===== src/rtl/recent_list_reporter_if.sv =====
// Record stream from the reporter toward the host/statistics side.
// The master drives the record and its valid; the slave returns ready.
interface recent_list_reporter_if #(
    parameter int DATA_W = 8
);
    logic [DATA_W-1:0] m_data_out;
    logic              m_hit_out;
    logic [1:0]        m_idx_out;
    logic              m_valid_out;
    logic              m_ready_in;

    modport master (
        output m_data_out,
        output m_hit_out,
        output m_idx_out,
        output m_valid_out,
        input  m_ready_in
    );

    modport slave (
        input  m_data_out,
        input  m_hit_out,
        input  m_idx_out,
        input  m_valid_out,
        output m_ready_in
    );
endinterface


===== src/rtl/recent_list_reporter.sv =====
// Purpose: turns each change of the recent list's front entry into a {value, hit, idx} record, buffered in a FIFO.
// Latency: record visible one cycle after the event edge. Backpressure: FIFO absorbs stalls; pushes into a full FIFO without a pop are dropped.
// Optional: REPORTER_DROP_CNT_EN adds the saturating drop counter; otherwise drop_cnt_out reads 0.

module rlr_fifo #(
    parameter int W     = 11,
    parameter int DEPTH = 4
) (
    input  logic         clk_i,
    input  logic         rst_n_i,
    input  logic         clr_i,
    input  logic         wr_i,
    input  logic [W-1:0] wr_dat_i,
    input  logic         rd_i,
    output logic [W-1:0] rd_dat_o,
    output logic         empty_o,
    output logic         full_o
);
    localparam int AW = $clog2(DEPTH);

    logic [AW:0]  wr_ptr_q, wr_ptr_d;
    logic [AW:0]  rd_ptr_q, rd_ptr_d;
    logic [W-1:0] mem_q [DEPTH];
    logic         wr_ok, rd_ok;

    assign empty_o  = (wr_ptr_q == rd_ptr_q);
    assign full_o   = ((wr_ptr_q ^ rd_ptr_q) == {1'b1, {AW{1'b0}}});
    assign rd_ok    = rd_i && !empty_o;
    // A full FIFO still takes a write when the head leaves in the same cycle.
    assign wr_ok    = wr_i && (!full_o || rd_ok);
    assign rd_dat_o = empty_o ? '0 : mem_q[rd_ptr_q[AW-1:0]];

    always_comb begin
        wr_ptr_d = wr_ptr_q;
        rd_ptr_d = rd_ptr_q;
        if (clr_i) begin
            wr_ptr_d = '0;
            rd_ptr_d = '0;
        end else begin
            if (wr_ok) wr_ptr_d = wr_ptr_q + 1'b1;
            if (rd_ok) rd_ptr_d = rd_ptr_q + 1'b1;
        end
    end

    always_ff @(posedge clk_i or negedge rst_n_i) begin
        if (!rst_n_i) begin
            wr_ptr_q <= '0;
            rd_ptr_q <= '0;
        end else begin
            wr_ptr_q <= wr_ptr_d;
            rd_ptr_q <= rd_ptr_d;
        end
    end

    always_ff @(posedge clk_i) begin
        if (wr_ok && !clr_i) mem_q[wr_ptr_q[AW-1:0]] <= wr_dat_i;
    end
endmodule

module recent_list_reporter #(
    parameter int DATA_W     = 8,
    parameter int FIFO_DEPTH = 4,
    parameter int CNT_W      = 8
) (
    input  logic                   clk_in,
    input  logic                   reset_n_in,
    input  logic                   clr_in,
    input  logic [DATA_W-1:0]      in_0,
    input  logic [DATA_W-1:0]      in_1,
    input  logic [DATA_W-1:0]      in_2,
    input  logic [DATA_W-1:0]      in_3,
    input  logic                   in_valid_0,
    input  logic                   in_valid_1,
    input  logic                   in_valid_2,
    input  logic                   in_valid_3,
    recent_list_reporter_if.master m_if,
    output logic [CNT_W-1:0]       drop_cnt_out,
    output logic                   overflow_out
);
    typedef struct packed {
        logic [DATA_W-1:0] data;
        logic              hit;
        logic [1:0]        idx;
    } rec_t;

    logic [DATA_W-1:0] cur_list [4];
    logic [3:0]        cur_vld;
    logic [DATA_W-1:0] prev_q [4];
    logic [DATA_W-1:0] prev_d [4];
    logic [3:0]        prev_vld_q, prev_vld_d;
    logic              overflow_q, overflow_d;

    logic       evt, hit, push, pop, drop, fifo_empty, fifo_full;
    logic [1:0] idx;
    rec_t       rec_in, rec_head;

    assign cur_list[0] = in_0;
    assign cur_list[1] = in_1;
    assign cur_list[2] = in_2;
    assign cur_list[3] = in_3;
    assign cur_vld     = {in_valid_3, in_valid_2, in_valid_1, in_valid_0};

    assign evt = in_valid_0 && (!prev_vld_q[0] || (in_0 != prev_q[0]));

    // Lowest matching previous index wins.
    always_comb begin
        hit = 1'b0;
        idx = 2'd0;
        if (prev_vld_q[1] && (prev_q[1] == in_0)) begin
            hit = 1'b1;
            idx = 2'd1;
        end else if (prev_vld_q[2] && (prev_q[2] == in_0)) begin
            hit = 1'b1;
            idx = 2'd2;
        end else if (prev_vld_q[3] && (prev_q[3] == in_0)) begin
            hit = 1'b1;
            idx = 2'd3;
        end
    end

    assign rec_in = '{data: in_0, hit: hit, idx: idx};
    assign push   = evt && !clr_in;
    assign pop    = m_if.m_valid_out && m_if.m_ready_in && !clr_in;
    assign drop   = push && fifo_full && !pop;

    rlr_fifo #(
        .W     ($bits(rec_t)),
        .DEPTH (FIFO_DEPTH)
    ) u_fifo (
        .clk_i    (clk_in),
        .rst_n_i  (reset_n_in),
        .clr_i    (clr_in),
        .wr_i     (push),
        .wr_dat_i (rec_in),
        .rd_i     (pop),
        .rd_dat_o (rec_head),
        .empty_o  (fifo_empty),
        .full_o   (fifo_full)
    );

    assign m_if.m_valid_out = !fifo_empty;
    assign m_if.m_data_out  = rec_head.data;
    assign m_if.m_hit_out   = rec_head.hit;
    assign m_if.m_idx_out   = rec_head.idx;

    always_comb begin
        for (int k = 0; k < 4; k++) begin
            prev_d[k] = clr_in ? '0 : cur_list[k];
        end
        prev_vld_d = clr_in ? 4'd0 : cur_vld;
        overflow_d = clr_in ? 1'b0 : (overflow_q || drop);
    end

    always_ff @(posedge clk_in or negedge reset_n_in) begin
        if (!reset_n_in) begin
            for (int k = 0; k < 4; k++) prev_q[k] <= '0;
            prev_vld_q <= 4'd0;
            overflow_q <= 1'b0;
        end else begin
            for (int k = 0; k < 4; k++) prev_q[k] <= prev_d[k];
            prev_vld_q <= prev_vld_d;
            overflow_q <= overflow_d;
        end
    end

    assign overflow_out = overflow_q;

`ifdef REPORTER_DROP_CNT_EN
    logic [CNT_W-1:0] drop_cnt_q, drop_cnt_d;

    always_comb begin
        drop_cnt_d = drop_cnt_q;
        if (clr_in) begin
            drop_cnt_d = '0;
        end else if (drop && (drop_cnt_q != {CNT_W{1'b1}})) begin
            drop_cnt_d = drop_cnt_q + 1'b1;
        end
    end

    always_ff @(posedge clk_in or negedge reset_n_in) begin
        if (!reset_n_in) drop_cnt_q <= '0;
        else             drop_cnt_q <= drop_cnt_d;
    end

    assign drop_cnt_out = drop_cnt_q;
`else
    assign drop_cnt_out = '0;
`endif
endmodule


===== src/flat_wrapper.sv =====
// flat-port wrapper written by rule: the top's interface ports become plain ports
module recent_list_reporter_flat 
#(
    parameter int DATA_W     = 8,
    parameter int FIFO_DEPTH = 4,
    parameter int CNT_W      = 8
)
  (clk_in, reset_n_in, clr_in, in_0, in_1, in_2, in_3, in_valid_0, in_valid_1, in_valid_2, in_valid_3, drop_cnt_out, overflow_out, m_if_m_data_out, m_if_m_hit_out, m_if_m_idx_out, m_if_m_valid_out, m_if_m_ready_in);
  recent_list_reporter_if #(.DATA_W(DATA_W)) m_if_i ();
  input  logic clk_in;
  input  logic reset_n_in;
  input  logic clr_in;
  input  logic [DATA_W-1:0] in_0;
  input  logic [DATA_W-1:0] in_1;
  input  logic [DATA_W-1:0] in_2;
  input  logic [DATA_W-1:0] in_3;
  input  logic in_valid_0;
  input  logic in_valid_1;
  input  logic in_valid_2;
  input  logic in_valid_3;
  output logic [CNT_W-1:0] drop_cnt_out;
  output logic overflow_out;
  output wire logic [$bits(m_if_i.m_data_out)-1:0] m_if_m_data_out;
  output wire logic [$bits(m_if_i.m_hit_out)-1:0] m_if_m_hit_out;
  output wire logic [$bits(m_if_i.m_idx_out)-1:0] m_if_m_idx_out;
  output wire logic [$bits(m_if_i.m_valid_out)-1:0] m_if_m_valid_out;
  input wire logic [$bits(m_if_i.m_ready_in)-1:0] m_if_m_ready_in;
  assign m_if_m_data_out = m_if_i.m_data_out;
  assign m_if_m_hit_out = m_if_i.m_hit_out;
  assign m_if_m_idx_out = m_if_i.m_idx_out;
  assign m_if_m_valid_out = m_if_i.m_valid_out;
  assign m_if_i.m_ready_in = m_if_m_ready_in;
  recent_list_reporter #(.DATA_W(DATA_W), .FIFO_DEPTH(FIFO_DEPTH), .CNT_W(CNT_W)) u_core (.clk_in(clk_in), .reset_n_in(reset_n_in), .clr_in(clr_in), .in_0(in_0), .in_1(in_1), .in_2(in_2), .in_3(in_3), .in_valid_0(in_valid_0), .in_valid_1(in_valid_1), .in_valid_2(in_valid_2), .in_valid_3(in_valid_3), .m_if(m_if_i), .drop_cnt_out(drop_cnt_out), .overflow_out(overflow_out));
endmodule

===== config.mk =====
export PLATFORM = asap7
export DESIGN_NAME = recent_list_reporter_flat
export DESIGN_NICKNAME = d
export VERILOG_FILES = /design/src/rtl/recent_list_reporter_if.sv /design/src/rtl/recent_list_reporter.sv /design/src/flat_wrapper.sv
export SDC_FILE = /design/constraint.sdc
export NUM_CORES = 1
export LEC_CHECK = 0
export BUFFER_PORTS_ARGS = -buffer_cell BUFx2_ASAP7_75t_R
export CORE_MARGIN = 1.2
export CORE_UTILIZATION = 45
export CORNER = BC
export DETAILED_ROUTE_END_ITERATION = 7
export PLACE_DENSITY = 0.64
export SETUP_SLACK_MARGIN = 40.0
export SLEW_MARGIN = 20
export SYNTH_ARGS = -nofsm -noshare
export SYNTH_HDL_FRONTEND = slang
export SYNTH_SLANG_ARGS = --single-unit

===== constraint.sdc =====
# times in ps, capacitances in fF
create_clock -name clk_in -period 330 [get_ports clk_in]
set_input_delay 49.5 -clock clk_in [delete_from_list [all_inputs] [get_ports clk_in]]
set_output_delay 49.5 -clock clk_in [all_outputs]
set_load 10 [all_outputs]

---- After elaboration in Yosys (flattened, before gate mapping) ----
Memories as Yosys holds them, arrays and structs flattened.
Index checks and enable logic that the tools add are counted.
cells by class
  add/subtract/negate cells ............... 2
  eq/ne operators ......................... 6
  mux-type cells .......................... 19
  bitwise gates (word level) .............. 1
  reductions and logical operators ........ 22
operators with widths
  cell                                                           number
  8-bit 2-to-1 mux                                               4
  8-bit equality test                                            3
  1-bit logical AND                                              12
  3-bit 2-to-1 mux                                               4
  11-bit 2-to-1 mux                                              1
  8-bit != test                                                  1
  3-bit by 1-bit adder with 3-bit output, second input constant  2
  1-bit 2-to-1 mux                                               6
  2-bit 2-to-1 mux                                               3
  1-bit zero test                                                5
  4-bit 2-to-1 mux                                               1
  2-bit nonzero test                                             2
  3-bit equality test                                            1
  3-bit equality test, second input constant                     1
  1-bit logical OR                                               3
  3-bit bitwise XOR                                              1
storage, ports and cells
  register bits after elaboration ......... 43
  memory bits (writable) .................. 44
  input bits .............................. 40
  output and inout bits ................... 21
  logic and storage cells ................. 59
  memories ................................ 1
memories
  name                 depth  bits a word  read ports  clocked after memory_dff  wr ports  line                        text
  u_core.u_fifo.mem_q  4      11           1           0                         1         recent_list_reporter.sv:23  logic [W-1:0] mem_q [DEPTH];

---- Depth between registers and ports, before layout ----
Gate-level depths: netlist (run 1).
  word-level depth ........................ 10
  gate-level depth with buffers ........... 7
  gate-level depth less buffers ........... 5

---- By module ----
Synthesis (run 1) repeated with hierarchy kept, for this count alone.
second synthesis, totals
  cell total of the unflattened synthesis .. 457
  area, all modules ....................... 63.598 um2
modules (own cells, without submodules)
  module                times used  cells an instance  area an instance (um2)  sequential area each (um2)
  rlr_fifo              1           305                37.194                  15.105
  recent_list_reporter  1           152                26.404                  14.026

---- Worst setup path after synthesis (run 1) ----
Ideal clock, no wire load.
  path kind ............................... reg-to-output
  start point ............................. register u_core.u_fifo.wr_ptr_q[1]
  end point ............................... output port m_if_m_data_out[0]
  arrival time ............................ 176.9 ps
  required time ........................... 280.5 ps
  path slack .............................. 103.6 ps
  cell stages (with the launch flop) ...... 6
  cells stage by stage .................... DFFASRHQNx1 BUFx2 XOR2x2 OR3x1 BUFx2 OA21x2
on the way
  cells in the longest elaborated chain, start to end .. 2
RTL lines
  item                    line                        text
  start, declared         recent_list_reporter.sv:21  logic [AW:0] wr_ptr_q, wr_ptr_d;
  start signal, assigned  recent_list_reporter.sv:50  wr_ptr_q <= wr_ptr_d;
  3-bit equality test     recent_list_reporter.sv:26  assign empty_o = (wr_ptr_q == rd_ptr_q);
  11-bit 2-to-1 mux       recent_list_reporter.sv:31  assign rd_dat_o = empty_o ? '0 : mem_q[rd_ptr_q[AW-1:0]];
  end, declared           flat_wrapper.sv:23          output wire logic [$bits(m_if_i.m_data_out)-1:0] m_if_m_data_out;
Every way passes these cells.

---- Final worst setup path (run 1) ----
  start point ............................. register u_core.u_fifo.rd_ptr_q[0]
  end point ............................... output port m_if_m_data_out[1]
on the way
  cells in the longest elaborated chain, start to end .. 2
RTL lines
  item                                                      line                        text
  start, declared                                           recent_list_reporter.sv:22  logic [AW:0] rd_ptr_q, rd_ptr_d;
  start signal, assigned                                    recent_list_reporter.sv:51  rd_ptr_q <= rd_ptr_d;
  memory 4 x 11 bit or 3-bit equality test (tied branches)  -
  11-bit 2-to-1 mux *                                       recent_list_reporter.sv:31
Mark *: on every way between the ends. The rest lies on a longest branch, timed or not.

==> summary.md, run 1 <==
| Metric | Value |
|---|---|
| Setup TNS | `0 ps` |
| Tmin final | `about 280 ps` |
| DRC Markers | `0` |
| Diodes inserted | `0` |
| # rows | `43` |
| Crit Path Max Fanout | `46` |
| Unrepaired setup endpoints after global routing | `no` |
| CP Launch Type | `register` |
| H-Tree Depth | `3` |
| Synth Area per Inst | `around 0.15 µm²` |
| Core box area | `139 µm²` |
| Routed wire per std cell | `approximately 2 µm` |
| Origin of the critical flop-to-flop path | `u_core.u_fifo.wr_ptr_q[0]` |
| Via count | `roughly 4.0k` |
| CTS tree | `done` |
| Initial Utilization | `46.9%` |
| Total gr overflow | `0` |
| Min-Delay Endpoint | `u_core.prev_q[7]` |
| Hpwl dp | `903 µm` |
| Int Power | `~660 µW` |
| Register-to-register setup slack | `between 100 and 150 ps` |
| Clock transition at path regs | `20 ps` |
| Most used DFF post-synth | `DFFHQNx1` |
| Share of cells above drive strength 1 | `39.0%` |
| F_max | `around 3500 MHz` |
| Worst EP arrival | `~230 ps` |
| Total length of routed wires | `1.21 mm` |
| Clock share of power | `22.6%` |
| Max Slew Vio Count | `0` |
| Layout Utilization | `roughly 52%` |
| Crit. End Element | `output port` |
| Root Buffer | `BUFx4` |
| Net Sw Power | `about 360 µW` |
| CP Data Required Time | `281 ps` |
| Final setup fails | `0` |
| Static Leak | `~39 nW` |
| Synthesized area | `64.9 µm²` |
| TritonCTS sink count | `87` |
| Distinct cells, synth | `34` |
| Total CTS buffers | `9` |
| Largest net degree at the start of global routing | `47` |
| Flop pwr share | `43.6%` |
| Routability congestion estimate | `0.539` |
| Final period utilization | `85.7%` |
| IO Count | `61` |
| Initial DRC count | `84` |
| Worst slew margin | `between 50% and 60%` |
| DIE WIDTH | `approximately 14 µm` |
| Worst-Skew Late Latency | `around 49 ps` |
| Post-Route Skew | `~3.5 ps` |
| DRT antenna net count | `0` |
| Die Span Y | `about 14 µm` |
| Worst hold path depth | `2` |
| Final hold violation count | `0` |
| Max-cap violations | `0` |
| First-pass GRT wire length | `1.93 mm` |
| Reg2Reg Capture Point | `u_core.u_fifo.mem_q[0][1]` |
| FF+latch count, synth | `a little under 90` |
| PwrDens | `between 10000 and 15000 nW/µm²` |
| Die area | `208 µm²` |
| Hold WS | `between 8 and 9 ps` |
| Worst-case reg-to-reg path depth | `4` |
| Worst-Margin Slew | `140 ps` |
| Switch share | `roughly a third` |
| Combinational share of power | `33.8%` |
| Ys async rst share | `approximately half` |
| Syn Inst Count | `roughly 450` |
| # nets final | `561` |
| Fill cell count | `728` |
| Number of port buffers | `52` |
| FF+latch area | `~29 µm²` |
| Hold Crit Class | `input pin to register` |
| Register area share after synthesis | `around 45%` |
| First drt pass iteration count | `4` |
| Kind of critical path | `register to output port` |
| Worst VDD drop | `0.00358 V` |
| Syn. warnings | `1` |
| Min-delay src | `in_3[7]` |
| CTS Buffer Depth | `2` |
| Status | `completed` |
| Vias in the first global route | `between 3k and 4k` |
| Vias per Instance | `6.55` |
| Overall Global Routing Usage | `about 7.3%` |
| Area taken by multi-input logic gates | `slightly below 30 µm²` |
| Area grow syn2layout | `10.5%` |
==> power by group through the flow <==
stage | clock network [mW] | logic [mW] | registers, mW
2_1_floorplan | 0 | 0.302 | 0.453
3_3_place_gp | 0 | 0.340 | 0.457
3_5_place_dp | 0 | 0.343 | 0.457
4_1_cts | 0.233 | 0.344 | 0.445
5_1_grt | 0.244 | 0.359 | 0.447
6_report | 0.231 | 0.345 | 0.444
==> layer usage <==
layer | up-vias | routed length, µm | track usage, %
M1 | 1573 | - | -
M2 | 2183 | 480 | 16.3
M3 | 221 | 586 | 14.6
M4 | 33 | 113 | 2.91
M5 | 0 | 33 | 2.16
M6 | 0 | 0 | 0
M7 | - | 0 | 0
==> sequential cells by signal (all words and copies together), names as in the netlist <==
register and count:
u_core.u_fifo.mem_q 44, u_core.prev_q 32, u_core.prev_vld_q 4, u_core.u_fifo.rd_ptr_q 3, u_core.u_fifo.wr_ptr_q 3, u_core.overflow_out 1
==> layout make-up <==
type / count / area share, %
well taps: 86 / 3.50
clock inverters: 3 / 0.345
tie cells: 51 / 3.11
inverters: 49 / 2.99
repair buffers: 59 / 6.22
clock buffers: 13 / 1.81
multi-input cells: 264 / 41.4
flip-flops and latches: 87 / 40.6
==> synthesized netlist by cell type (2+ instances only) <==
cell type	n	area, µm²
INVx1	49	2.14
OR3x1	10	0.875
BUFx3	3	0.262
OA21x2	29	2.96
DFFASRHQNx1	43	16.3
AND5x2	2	0.583
AND2x2	37	3.24
OR4x1	2	0.204
OAI21x1	2	0.233
NAND2x1	26	2.27
XOR2x1	6	1.05
OR2x2	3	0.262
AO31x2	9	2.10
AOI21x1	15	1.75
AND3x1	13	1.14
BUFx6f	5	0.729
DFFHQNx1	44	12.8
OA211x2	22	2.57
AND4x1	25	2.55
NOR3x1	2	0.321
XNOR2x2	15	2.41
AO21x1	27	2.36
XOR2x2	11	1.76
BUFx4f	4	0.467
BUFx2	33	2.41
NOR2x1	2	0.175
==> per-stage QoR <==
stage               worst slack [ps]  power [mW]  instances  cell area (µm²)
CTS                             41.4        1.02        611             71.6
global placement                68.8       0.797        594             70.0
detailed placement              68.5       0.800        594             70.0
global route                    41.5        1.05        612             71.7
floorplan                        104       0.755        496             67.1
finish                          47.0        1.02        612             71.7
==> critical path: stages (launching register included) <==
cell and delay, ps:
DFFASRHQNx1 48, BUFx6f 24, NAND2x1 22, OA211x2 24, OA21x2 16, BUFx2 25
==> cells in the final DEF, fill, tap and decap left out, types with 2 or more instances in the layout <==
cell / n
NOR3x1: 2
BUFx2: 54
OR3x1: 9
XOR2x1: 6
AND2x2: 37
DFFASRHQNx1: 43
INVx3: 2
INVx1: 49
OA211x2: 22
XOR2x2: 11
AND5x2: 2
DFFHQNx1: 44
NAND2x1: 26
NOR2x1: 2
BUFx4f: 2
BUFx4: 9
XNOR2x2: 15
OAI21x1: 2
TIEHIx1: 43
TIELOx1: 8
OR4x1: 2
BUFx3: 6
AND3x1: 13
OR2x2: 3
OA21x2: 29
AO31x2: 9
AO21x1: 27
AOI21x1: 15
AND4x1: 25
==> worst max-delay path by stage <==
| stage | from | cells after the start | endpoint | slack [ps] |
|---|---|---|---|---|
| after detailed placement | u_core.u_fifo.rd_ptr_q[1] | 4 | m_if_m_data_out[4] | 69 |
| after CTS | u_core.u_fifo.rd_ptr_q[0] | 5 | m_if_m_data_out[4] | 41 |
| after global placement | u_core.u_fifo.rd_ptr_q[1] | 4 | m_if_m_data_out[4] | 69 |
| after floorplan | u_core.u_fifo.wr_ptr_q[1] | 5 | m_if_m_data_out[0] | 104 |
| final | u_core.u_fifo.rd_ptr_q[0] | 5 | m_if_m_data_out[1] | 47 |
| after global routing | u_core.u_fifo.rd_ptr_q[0] | 5 | m_if_m_data_out[4] | 41 |
==> cell families after synthesis <==
group	share of synthesized area (%)
XOR/XNOR	8.04
buffers and inverters	9.25
flip-flops	44.9
other	0.135
AND/OR/NAND/NOR	18.3
AO/OA/AOI/OAI	19.5
==> what timing repair did <==
item	4_1_cts	5_1_grt
resized for setup	0	5
hold buffers	0	0
setup buffers	1	1
endpoints found under the setup margin	12	10
No activity file was read; power rests on OpenSTA's default activity.
==> run 2, diff against run 1 <==
--- a/config.mk
+++ b/config.mk
@@ -6,10 +6,12 @@
 export NUM_CORES = 1
 export LEC_CHECK = 0
 export BUFFER_PORTS_ARGS = -buffer_cell BUFx2_ASAP7_75t_R
+export CORE_ASPECT_RATIO = 1.25
 export CORE_MARGIN = 1.2
 export CORE_UTILIZATION = 45
 export CORNER = BC
 export DETAILED_ROUTE_END_ITERATION = 7
+export GPL_TIMING_DRIVEN = 0
 export PLACE_DENSITY = 0.64
 export SETUP_SLACK_MARGIN = 40.0
 export SLEW_MARGIN = 20
==> summary.md, run 2 (synthesized netlist as in run 1, its figures left out) <==
| Metric | Value |
|---|---|
| Kind of critical path | `register to output port` |
| Diodes inserted | `0` |
| GR Util M2 | `between 15 and 20%` |
| First-pass GRT wire length | `2.03 mm` |
| Post-Route Skew | `around 3.0 ps` |
| M4 usage | `around 2.4%` |
| Core box area | `roughly 140 µm²` |
| Worst EP arrival | `233 ps` |
| Post-CTS Setup Inserts | `0` |
| Root Buffer | `BUFx4` |
| CTS Buffer Depth | `2` |
| Max-cap violations | `0` |
| Largest net degree at the start of global routing | `44` |
| DRC Markers | `0` |
| Routed wire per std cell | `a little under 2 µm` |
| CP Launch Type | `register` |
| H-Tree Depth | `3` |
| Cell family with most CP delay | `buffers and inverters` |
| # rows | `between 40 and 50` |
| Die area | `208 µm²` |
| Clock transition at path regs | `20 ps` |
| Total gr overflow | `0` |
| Status | `completed` |
| Total length of routed wires | `1.28 mm` |
| CP Data Required Time | `281 ps` |
| Max reg flops | `44` |
| PwrDens | `roughly 15000 nW/µm²` |
| Crit Path Max Fanout | `10` |
| Delay of the slowest critical-path stage | `around 41 ps` |
| F_max | `between 3000 and 4000 MHz` |
| Worst VDD drop | `0.00583 V` |
| Static Leak | `~42 nW` |
| Unrepaired setup endpoints after global routing | `no` |
| CP most frequent cell | `BUFx2` |
| Tmin final | `between 200 and 300 ps` |
| DIE WIDTH | `between 10 and 15 µm` |
| Final hold violation count | `0` |
| Setup TNS | `0 ps` |
| Global route hottest layer | `M3` |
| Crit path buf inv count | `3` |
| Total CTS buffers | `9` |
| Initial Utilization | `a little under half` |
| Worst-Margin Slew | `approximately 140 ps` |
| TritonCTS sink count | `87` |
| DRT antenna net count | `0` |
| Area grow syn2layout | `16.4%` |
| Commonest non-fill, non-tap cells in the layout | `BUFx2 (66), INVx1 (49), DFFHQNx1 (44)` |
| First drt pass iteration count | `4` |
| Share of cells above drive strength 1 | `42.3%` |
| Vias in the first global route | `4085` |
| Vias per Instance | `6.33` |
| Number of port buffers | `between 40 and 50` |
| CTS tree | `done` |
| Hold Crit Class | `input pin to register` |
| Worst slew margin | `approximately 57%` |
| Via count | `a little over 4k` |
| Inst Count DP | `638` |
| Initial DRC count | `between 100 and 150` |
| Layout Utilization | `53.4%` |
| CTS hold repair buffers | `0` |
| Worst-path cell chain | `BUFx2 > XOR2x2 > OR3x2 > BUFx3 > OA21x2 > BUFx2` |
| Die Span Y | `approximately 16 µm` |
| M3 Use GR | `approximately 18%` |
| IO Count | `slightly above 60` |
| Post-Layout Cell Count | `between 600 and 700` |
| CP max-delay cell | `DFFASRHQNx1` |
| Routability congestion estimate | `0.575` |
| Worst-Skew Late Latency | `just under 50 ps` |
| Final setup fails | `0` |
| Hpwl dp | `around 960 µm` |
| Overall Global Routing Usage | `under 10%` |
| # nets final | `~590` |
| Final period utilization | `between 80% and 90%` |
| Crit. End Element | `output port` |
| Max Slew Vio Count | `0` |
| Most common cell after layout, fill and taps aside | `BUFx2` |
-- run 2: changes by cell type in the layout (fill, tap and decap cells not counted), sizes merged --
cell / delta
BUF: +30
-- run 2: what timing repair did --
action	in CTS	in global routing
pin swaps	0	1
resized for setup	3	9
endpoints found under the setup margin	11	11
-- run 2: per-stage QoR --
step	area (µm²)	hold WS [ps]	power [mW]	setup slack, ps
after detailed placement	73.1	36.7	0.811	87.9
after floorplan	67.1	32.6	0.755	104
after CTS	75.5	8.64	1.11	40.0
final	75.6	9.26	1.11	47.1
after global placement	73.1	36.1	0.808	88.2
after global routing	75.6	6.88	1.14	40.2
-- run 2: worst register-to-register path, stage by stage (launching register included) --
cell and delay [ps]:
DFFASRHQNx1 58, XOR2x2 35, NOR2x1 17, AOI221x1 42, BUFx6f 28, AO21x1 16, AND3x1 19
-- run 2: layout make-up --
| class | count | area [µm²] |
|---|---|---|
| Timing Repair Buffer | 44 | 3.31 |
| Sequential cell | 87 | 29.1 |
| Buffer | 45 | 3.92 |
| Inverter | 49 | 2.14 |
| Tie cell | 51 | 2.23 |
| Fill cell | 771 | 65.9 |
| Clock buffer | 13 | 2.03 |
| Tap cell | 98 | 2.86 |
| Clock inverter | 3 | 0.233 |
| Multi-Input combinational cell | 264 | 29.7 |
-- run 2: final timing paths --
| kind | from | end | slack [ps] | cells past startpoint |
|---|---|---|---|---|
| worst max-delay path | u_core.u_fifo.wr_ptr_q[1] | m_if_m_hit_out | 47 | 6 |
| worst min-delay path | in_2[2] | u_core.prev_q[10] | 9 | 2 |
| worst max register to register | u_core.u_fifo.rd_ptr_q[1] | u_core.u_fifo.wr_ptr_q[1] | 101 | 6 |
| worst min register to register | u_core.u_fifo.mem_q[1][6] | u_core.u_fifo.mem_q[1][6] | 37 | 1 |
| max in group asynchronous | reset_n_in | u_core.u_fifo.rd_ptr_q[2] | 277 | 1 |
| min in group asynchronous | reset_n_in | u_core.prev_q[6] | 22 | 1 |
-- run 2: power breakdown --
part,switching (mW),internal (mW)
sequential,0.0294,0.414
clock,0.141,0.167
combinational,0.194,0.167
total,0.365,0.748
-- run 2: metal layers --
metal,wire [µm],share of wire [%]
M5,32,2.5
M7,0,0
M3,692,54
M4,103,8.0
M2,451,35
M6,0,0
